**config.mk**
```make
export PLATFORM = asap7
export DESIGN_NAME = alu_control
export DESIGN_NICKNAME = d
export VERILOG_FILES = /design/src/rtl/alu_control.sv
export SDC_FILE = /design/constraint.sdc
export NUM_CORES = 1
export LEC_CHECK = 0
export BUFFER_PORTS_ARGS = -buffer_cell BUFx2_ASAP7_75t_R
export CAP_MARGIN = 40
export CORE_AREA = 0.5 0.5 4.6 4.8
export CORNER = TC
export CTS_CLUSTER_DIAMETER = 8
export CTS_CLUSTER_SIZE = 8
export DETAILED_ROUTE_END_ITERATION = 7
export DIE_AREA = 0 0 5.1 5.3
export PLACE_DENSITY = 0.69
export SKIP_CTS_REPAIR_TIMING = 1
export SYNTH_ARGS = -nofsm -noshare
export SYNTH_HDL_FRONTEND = slang
export SYNTH_SLANG_ARGS = --single-unit
```
**constraint.sdc**
```tcl
# times in ps, capacitances in fF
create_clock -name clk -period 130 [get_ports clk]
set_input_delay 6.5 -clock clk [delete_from_list [all_inputs] [get_ports clk]]
set_output_delay 6.5 -clock clk [all_outputs]
set_load 0.5 [all_outputs]
```
**src/rtl/alu_control.sv**
```systemverilog
// Registered ALU operation decoder for load/store, branch, R-type and I-type arithmetic.
// Shift decoding is compiled in only when ALUCTL_SHIFT_EN is defined.
module alu_control (
    input  logic       clk,
    input  logic       rst_n,
    input  logic       in_valid,
    input  logic [1:0] ALUOp,
    input  logic [2:0] funct3,
    input  logic [6:0] funct7,
    output logic [2:0] ALUControl,
    output logic       shift_arith,
    output logic       illegal,
    output logic       out_valid
);

    localparam logic [2:0] OP_ADD = 3'b000;
    localparam logic [2:0] OP_SUB = 3'b001;
    localparam logic [2:0] OP_AND = 3'b010;
    localparam logic [2:0] OP_OR  = 3'b011;
    localparam logic [2:0] OP_XOR = 3'b100;
    localparam logic [2:0] OP_SLT = 3'b101;
`ifdef ALUCTL_SHIFT_EN
    localparam logic [2:0] OP_SLL = 3'b110;
    localparam logic [2:0] OP_SRX = 3'b111;
`endif

    localparam logic [6:0] F7_BASE = 7'b0000000;
    localparam logic [6:0] F7_ALT  = 7'b0100000;

    logic [2:0] ctrl_next;
    logic       arith_next;
    logic       illegal_next;
    logic       ctrl_illegal;

    logic [2:0] ctrl_reg;
    logic       arith_reg;
    logic       illegal_reg;
    logic       valid_reg;

    logic       is_rtype;
    logic       f7_base;
    logic       f7_alt;

    assign is_rtype = (ALUOp == 2'b10);
    assign f7_base  = (funct7 == F7_BASE);
    assign f7_alt   = (funct7 == F7_ALT);

    // Raw decode; ctrl_illegal forces the canonical illegal output pattern below.
    always_comb begin
        ctrl_next    = OP_ADD;
        arith_next   = 1'b0;
        ctrl_illegal = 1'b0;
        unique case (ALUOp)
            2'b00: ctrl_next = OP_ADD;
            2'b01: ctrl_next = OP_SUB;
            default: begin
                unique case (funct3)
                    3'b000: begin
                        if (!is_rtype || f7_base) begin
                            ctrl_next = OP_ADD;
                        end else if (f7_alt) begin
                            ctrl_next = OP_SUB;
                        end else begin
                            ctrl_illegal = 1'b1;
                        end
                    end
                    3'b111: begin
                        ctrl_next    = OP_AND;
                        ctrl_illegal = is_rtype && !f7_base;
                    end
                    3'b110: begin
                        ctrl_next    = OP_OR;
                        ctrl_illegal = is_rtype && !f7_base;
                    end
                    3'b100: begin
                        ctrl_next    = OP_XOR;
                        ctrl_illegal = is_rtype && !f7_base;
                    end
                    3'b010: begin
                        ctrl_next    = OP_SLT;
                        ctrl_illegal = is_rtype && !f7_base;
                    end
`ifdef ALUCTL_SHIFT_EN
                    // Shift funct7 is checked for both R-type and I-type (imm[11:5]).
                    3'b001: begin
                        ctrl_next    = OP_SLL;
                        ctrl_illegal = !f7_base;
                    end
                    3'b101: begin
                        ctrl_next    = OP_SRX;
                        arith_next   = f7_alt;
                        ctrl_illegal = !(f7_base || f7_alt);
                    end
`endif
                    default: ctrl_illegal = 1'b1;
                endcase
            end
        endcase
    end

    logic [2:0] ctrl_final;
    logic       arith_final;

    always_comb begin
        ctrl_final   = ctrl_next;
        arith_final  = arith_next;
        illegal_next = 1'b0;
        if (ctrl_illegal) begin
            ctrl_final   = OP_ADD;
            arith_final  = 1'b0;
            illegal_next = 1'b1;
        end
    end

    always_ff @(posedge clk) begin
        if (!rst_n) begin
            ctrl_reg    <= 3'b000;
            arith_reg   <= 1'b0;
            illegal_reg <= 1'b0;
            valid_reg   <= 1'b0;
        end else if (in_valid) begin
            ctrl_reg    <= ctrl_final;
            arith_reg   <= arith_final;
            illegal_reg <= illegal_next;
            valid_reg   <= 1'b1;
        end else begin
            valid_reg   <= 1'b0;
        end
    end

    assign ALUControl  = ctrl_reg;
    assign shift_arith = arith_reg;
    assign illegal     = illegal_reg;
    assign out_valid   = valid_reg;

endmodule

```
Word level (Yosys, flattened, before mapping)
Cells that the tools add are included.
{ "op_classes": {"multipliers": 0, "magnitude_cmp": 0, "div_mod_pow": 0, "n_eq_ne": 7, "mux": 11, "bitwise": 0, "shift": 0, "n_addsub": 0, "n_reduce_logical": 9} }
{ "op_table": {"columns": ["operator", "count"], "rows": [
  ["$pmux W3 S5", 1],
  ["$eq A3 B3 Y1 const B", 3],
  ["$eq A7 B6 Y1 const B", 1],
  ["$logic_not A7 Y1", 1],
  ["$mux W1", 7],
  ["$pmux W3 S2", 1],
  ["$reduce_or A4 Y1", 1],
  ["$eq A3 B2 Y1 const B", 1],
  ["$logic_not A3 Y1", 1],
  ["$mux W3", 1],
  ["$eq A2 B1 Y1 const B", 1],
  ["$eq A2 B2 Y1 const B", 1],
  ["$logic_not A1 Y1", 2],
  ["$logic_not A2 Y1", 1],
  ["$pmux W1 S2", 1],
  ["$reduce_or A2 Y1", 1],
  ["$logic_and A1 B1 Y1", 1],
  ["$logic_or A1 B1 Y1", 1]
]} }
{ "totals": {"register_bits": 5, "rom_bits": 0, "mem_bits_rw": 0, "latch_bits": 0, "in_bits": 15, "mem_count": 0, "elab_cells": 30, "output_inout_bits": 6} }

Longest topological paths before layout
Gate-level depths: netlist of the first run.
{ "logic_depth": {"depth_word": 7, "ltp_mapped": 4, "depth_no_buf": 4} }

Worst setup path after synthesis of the first run
No wires, ideal clock.
{ "synth_timing": {"kind": "input -> register", "from": "input funct7[4]", "to": "register ctrl_reg[2] (netlist: ALUControl[2])", "setup_ps": 20.3, "n_path_buf": 0, "stages": 4, "required_ps": 109.7, "slack_ps": -11.4, "arrival_time_ps": 121.1, "path_cell_list": "OR4x1 > OR3x1 > NAND2x1 > AO32x2"} }
{ "synth_via": {"elab_chain_len": 6, "word_cells_on_any_way": 10, "cone_classes": "eq/ne (1); mux (5); reduce/logical (4)"} }
{ "synth_rtl": {"columns": ["item", "line_no", "rtl"], "rows": [
  ["from (decl)", "9", "input logic [6:0] funct7,"],
  ["$eq A7 B6 Y1 or $logic_not A7 Y1 (tied branches)", "46, 45", null],
  ["$mux W1, or another cell as far along", "61", "end else if (f7_alt) begin"],
  ["$mux W1 or $logic_and A1 B1 Y1 (tied branches)", null, null],
  ["$pmux W1 S2 *", "57", "unique case (funct3)"],
  ["$mux W1 *", "53", "unique case (ALUOp)"],
  ["$mux W3 *", "108", "if (ctrl_illegal) begin"],
  ["to (signal assigned)", "122", "ctrl_reg <= ctrl_final;"],
  ["to (decl)", "35", "logic [2:0] ctrl_reg;"]
]} }
Every way passes the cells marked *; elsewhere a longest branch is shown, timed or not.
A chain may end at the register's enable or synchronous reset.

Worst setup path after layout of the first run
{ "layout_timing": {"from": "register illegal_reg (netlist: illegal)", "to": "output illegal"} }
{ "layout_rtl": {"columns": ["item", "line_no", "rtl"], "rows": [
  ["from (decl)", "37", "logic illegal_reg;"],
  ["from (signal assigned)", "124", "illegal_reg <= illegal_next;"],
  ["to (decl)", "12", "output logic illegal,"]
]} }
No word-level cell between the ends.

==> results of run 1 <==
per-stage QoR:
stage,TNS (ps),setup slack [ps],hold WS [ps]
global placement,-92.1,-28.0,32.3
finish,0,6.34,11.1
global route,0,1.25,10.5
detailed placement,-94.8,-29.0,32.4
CTS,0,5.41,-6.38
floorplan,-22.7,-10.1,9.40
final timing paths:
path,endpoint,start,cells past startpoint
worst max register to register,ALUControl[0]$_SDFFE_PN0P_,ALUControl[0]$_SDFFE_PN0P_,3
worst min-delay path,out_valid$_SDFF_PN0_,rst_n,3
worst max-delay path,illegal,illegal$_SDFFE_PN0P_,2
worst min register to register,ALUControl[1]$_SDFFE_PN0P_,ALUControl[1]$_SDFFE_PN0P_,2
cells by family (layout without fill, tap and decap cells):
group,count (synthesis),count (layout),synth area share [%]
DFF,5,5,29.1
AOI/OAI and AO/OA,10,10,27.3
buffers and inverters,12,40,11.0
other,1,1,0.872
and+or+nand+nor,15,15,28.5
xor gates and xnor gates,1,1,3.20
cell usage after synthesis:
cell type and n:
OA21x2 2, BUFx2 1, AND2x4 1, NOR2x1 2
AO221x2 1, OR4x1 1, NAND2x1 3, AO32x2 1
AO31x2 1, TIELOx1 1, INVx1 11, XOR2x2 1
OR2x2 2, AND3x1 1, AND4x1 3, AND2x2 1
AOI211x1 1, AOI21x1 2, AO21x1 1, AO221x1 1
DFFHQNx1 5, OR3x1 1
power by group through the flow:
stage	Combinational, mW	Clock [mW]	Sequential (mW)
global placement	0.0313	0	0.0498
CTS	0.0315	0.0495	0.0488
global route	0.0339	0.0514	0.0488
finish	0.0323	0.0486	0.0488
floorplan	0.0155	0	0.0498
detailed placement	0.0315	0	0.0499
worst min-delay path, delay by kind of cell:
family        cells  cell delay [ps]
buf+inv           2               33
simple gates      1               18
cell type report:
cell class                      count  area share, %
Inverter                           11           6.02
Tie cell                            1          0.547
Multi-Input combinational cell     26           37.0
Sequential cell                     5           18.2
Tap cell                           30           10.9
Timing Repair Buffer               25           23.5
Clock buffer                        4           3.65
metal layers:
metal | up-vias | share of wire, %
M3 | 28 | 43
M4 | 8 | 11
M1 | 201 | -
M6 | 0 | 0
M2 | 221 | 38
M7 | - | 0
M5 | 0 | 4.5
==> flow_summary.yaml, run 1 <==
clock_network:
  cts_buffers: 3
  clockRootBuffer: "BUFx2"
  cts_sinks: 5
  clkSlewWorstSetupHoldPaths_ps: 12
  clockBufferDepth: 2
  clock_latency_ps: 35
  cts_tree: "built"
  cts.htree.levels: 1
sta:
  max_slew_margin_pct: 91.7
  period_needed_ps: 124
  finalCritPeriodShare_pct: 95.1
  report.final.slew_viol_count: 0
  worst_pin_slew_ps: 26.6
  rsz0062_at_grt: "no"
  fmax_mhz: 8090
  hold_viol: 0
  setup_viol: 0
  finalClockSkew_ps: 0
logic_synthesis:
  syn_avg_cell_area_um2: 0.114
  synth_area_leaders: "DFFHQNx1 29%, INVx1 9.6%, AND4x1 6.1%"
  synth_cell_type_count: 22
  synthCells: 44
  yosysSeqAreaShare_pct: 29.1
  synth_top_area_share_pct: 29.1
  ys_warn_count: 1
  synth.net_count: 59
  synth_area_um2: 5.02
  synth-seq-cells: 5
  synth_top_cell_by_area: "DFFHQNx1"
pwr:
  irDropWorstVdd_mv: 3.33
  power.density_nw_per_um2: 16200
  seq_power_share_pct: 37.6
  power.switching_fraction_pct: 24.9
  internal_power_mw: 0.0974
  finalPower_mw: 0.130
  p_leak_nw: 6.11
  p_clk_share_pct: 37.5
  comb_power_share_pct: 24.9
  p_switching_mw: 0.0324
detailed_routing:
  drt-vias-per-instance: 4.49
  drc: 0
  wl_per_cell_um: 0.863
  firstDrtPassIters: 3
  wl_m2_um: 33
  ant_nets: 0
  wl_m3_um: 38
  totalWireLength_um: 88
  routed-wl-m4_um: 10
  num_vias: 458
  drtIter0Drc: 9
worst_setup_path:
  cp_max_fo: 2
  path_cells: "INVx1 > BUFx2"
  required_ps: 124
  worstPathArrival_ps: 117
  cp_top_family: "flip-flops"
  r2r_setup_slack_ps: 7
  critPathSlowestCell: "DFFHQNx1"
  path_buf_inv: 2
  cp-start-kind: "flop"
  cp-end-kind: "output pin"
  path_class: "flop to output pin"
  cpPeakStageDelay_ps: 54
final_layout:
  n_antenna_cell: 0
  final_cell_mix: "25 x BUFx2, 11 x INVx1, 5 x DFFHQNx1, 4 x BUFx3"
  drive_gt1_share_pct: 54.2
  design_area_um2: 7.99
  multiInputGateArea_um2: 2.96
  layout_commonest_cell: "BUFx2"
  nNetsFinal: 88
  largest_register_ffs: 3
  ff_latch_area_um2: 1.46
  finalCoreUtilization_pct: 48.7
  layoutNonFillerInstCount: 102
  syn2layout_area_growth_pct: 59.3
  fillers: 98
global_route:
  grt_pass1_vias: 458
  groute.layer.m3.usage_pct: 8.20
  use_m2_pct: 9.39
  grt_first_pass_wirelength_um: 148
  grt_max_degree: 7
  grtUsageTotal_pct: 4.73
  grt_overflow_total: 0
  m4_usage_pct: 1.77
  busiest_layer: "M2"
floorplan:
  die_x_um: 5.10
  die_area_um2: 27.0
  start_util_pct: 30.6
  die_y_um: 5.30
  ios: 21
  fp-row-count: 15
  core_area_um2: 16.4
placement:
  postPlaceCellArea_um2: 7.55
  portBuffers: 19
  post-place-cells: 96
  place_hpwl_um: 77.8
  gp_congestion: 0.476
run:
  maxCapViolations: 0
hold_path:
  min_path_type: "primary input to flop"
status:
  status: "completed"
Power figures use the tool's default switching activity.
==> inputs of run 2 (changes only) <==
--- a/config.mk
+++ b/config.mk
@@ -9,6 +9,7 @@
 export CAP_MARGIN = 40
 export CORE_AREA = 0.5 0.5 4.6 4.8
 export CORNER = TC
+export CTS_BUF_LIST = BUFx4_ASAP7_75t_R
 export CTS_CLUSTER_DIAMETER = 8
 export CTS_CLUSTER_SIZE = 8
 export DETAILED_ROUTE_END_ITERATION = 7
==> flow_summary.yaml, run 2 (synthesis results as in run 1) <==
detailed_routing:
  totalWireLength_um: 90
  drt-vias-per-instance: 4.39
  drc: 0
  num_vias: 457
  ant_nets: 0
  wl_per_cell_um: 0.865
  firstDrtPassIters: 3
  drtIter0Drc: 3
clock_network:
  cts_buffers: 3
  clkSlewWorstSetupHoldPaths_ps: 11
  cts_tree: "built"
  cts_sinks: 5
  clockBufferDepth: 2
  clockRootBuffer: "BUFx4"
  clock_latency_ps: 45
  cts.htree.levels: 1
global_route:
  grtUsageTotal_pct: 4.91
  grt_first_pass_wirelength_um: 149
  m4_usage_pct: 1.77
  use_m2_pct: 9.39
  grt_overflow_total: 0
  grt_pass1_vias: 449
  groute.layer.m3.usage_pct: 8.20
  grt_max_degree: 7
  busiest_layer: "M2"
final_layout:
  syn2layout_area_growth_pct: 66.3
  finalCoreUtilization_pct: 50.8
  nNetsFinal: 90
  n_antenna_cell: 0
  layoutNonFillerInstCount: 104
  largest_register_ffs: 3
  layout_commonest_cell: "BUFx2"
  drive_gt1_share_pct: 55.4
  final_cell_mix: "17 x BUFx2, 11 x INVx1, 10 x BUFx3, 5 x DFFHQNx1, 4 x BUFx4"
worst_setup_path:
  regToRegEndpoint: "ALUControl[0]$_SDFFE_PN0P_"
  critPathSlowestCell: "DFFHQNx1"
  cp-end-kind: "output pin"
  worstPathArrival_ps: 126
  required_ps: 124
  r2r-start: "ALUControl[0]$_SDFFE_PN0P_"
  r2r_cells: 3
  cp-start-kind: "flop"
  crit_end: "illegal"
  cp_max_fo: 2
  cpPeakStageDelay_ps: 53
  path_cells: "INVx1 > BUFx3"
  startpoint: "illegal$_SDFFE_PN0P_"
  r2r_setup_slack_ps: 7
  path_class: "flop to output pin"
sta:
  report.final.slew_viol_count: 0
  finalCritPeriodShare_pct: 102
  hold_viol: 0
  fmax_mhz: 7570
  finalClockSkew_ps: 0
  setup_ws_ps: -2.08
  final.setup.tns_ps: -2.91
  rsz0062_at_grt: "yes"
  worst_pin_slew_ps: 26.7
  max_slew_margin_pct: 91.6
  period_needed_ps: 132
  setup_viol: 2
floorplan:
  fp-row-count: 15
  die_x_um: 5.10
  start_util_pct: 30.6
  core_area_um2: 16.4
  die_area_um2: 27.0
  die_y_um: 5.30
  ios: 21
pwr:
  irDropWorstVdd_mv: 4.92
  p_switching_mw: 0.0328
  comb_power_share_pct: 22.1
  seq_power_share_pct: 31.3
  p_leak_nw: 6.81
  finalPower_mw: 0.156
  p_clk_share_pct: 46.5
  internal_power_mw: 0.123
  power.density_nw_per_um2: 18700
  power.switching_fraction_pct: 21.1
status:
  status: "finished with violations"
  violations: "setup timing"
hold_path:
  min-delay-start: "in_valid"
  min_path_type: "primary input to flop"
placement:
  dpl_worst_slack_ps: -29.0
  post-place-cells: 96
  portBuffers: 19
  gp_congestion: 0.476
  place_hpwl_um: 77.8
run:
  maxCapViolations: 0
-- run 2: cell count changes in the layout (fill, tap and decap cells not counted), sizes merged --
cell,previous run,this run
BUF,29,31
-- run 2: power by group through the flow --
| stage | combinational (mW) | sequential (mW) | clock (mW) |
|---|---|---|---|
| after CTS | 0.0315 | 0.0488 | 0.0737 |
| after detailed placement | 0.0315 | 0.0499 | 0 |
| after global placement | 0.0313 | 0.0498 | 0 |
| after floorplan | 0.0155 | 0.0498 | 0 |
| after global routing | 0.0361 | 0.0488 | 0.0750 |
| final | 0.0345 | 0.0488 | 0.0724 |
-- run 2: critical path, delay by kind of cell (launching register included) --
kind,cells,cell delay (ps)
flip-flops,1,53
buffers and inverters,2,28
-- run 2: area by class of cell --
class	instances	area, µm²
Multi-Input combinational cell	26	2.96
Fill cell	103	8.06
Clock buffer	4	0.408
Timing Repair Buffer	27	2.11
Tap cell	30	0.875
Sequential cell	5	1.46
Tie cell	1	0.0437
Inverter	11	0.481
-- run 2: metrics by stage --
step	area (µm²)	hold slack, ps
2_1_floorplan	5.02	9.40
3_3_place_gp	7.55	32.3
3_5_place_dp	7.55	32.4
4_1_cts	7.96	-15.5
5_1_grt	8.34	3.92
6_report	8.34	2.37
-- run 2: worst min-delay path by stage --
| stage | to | slack (ps) | cells after the start |
|---|---|---|---|
| 6_report | illegal$_SDFFE_PN0P_ | 2 | 3 |
| 5_1_grt | illegal$_SDFFE_PN0P_ | 4 | 3 |
| 4_1_cts | out_valid$_SDFF_PN0_ | -16 | 2 |
| 3_5_place_dp | out_valid$_SDFF_PN0_ | 32 | 2 |
| 3_3_place_gp | out_valid$_SDFF_PN0_ | 32 | 2 |
| 2_1_floorplan | illegal$_SDFFE_PN0P_ | 9 | 1 |
-- run 2: metal layers --
layer | routed length, µm | up-vias | share of wire, %
M1 | - | 205 | -
M2 | 33 | 218 | 37
M3 | 40 | 27 | 44
M4 | 10 | 7 | 11
M5 | 5 | 0 | 5.6
M6 | 0 | 0 | 0
M7 | 0 | - | 0
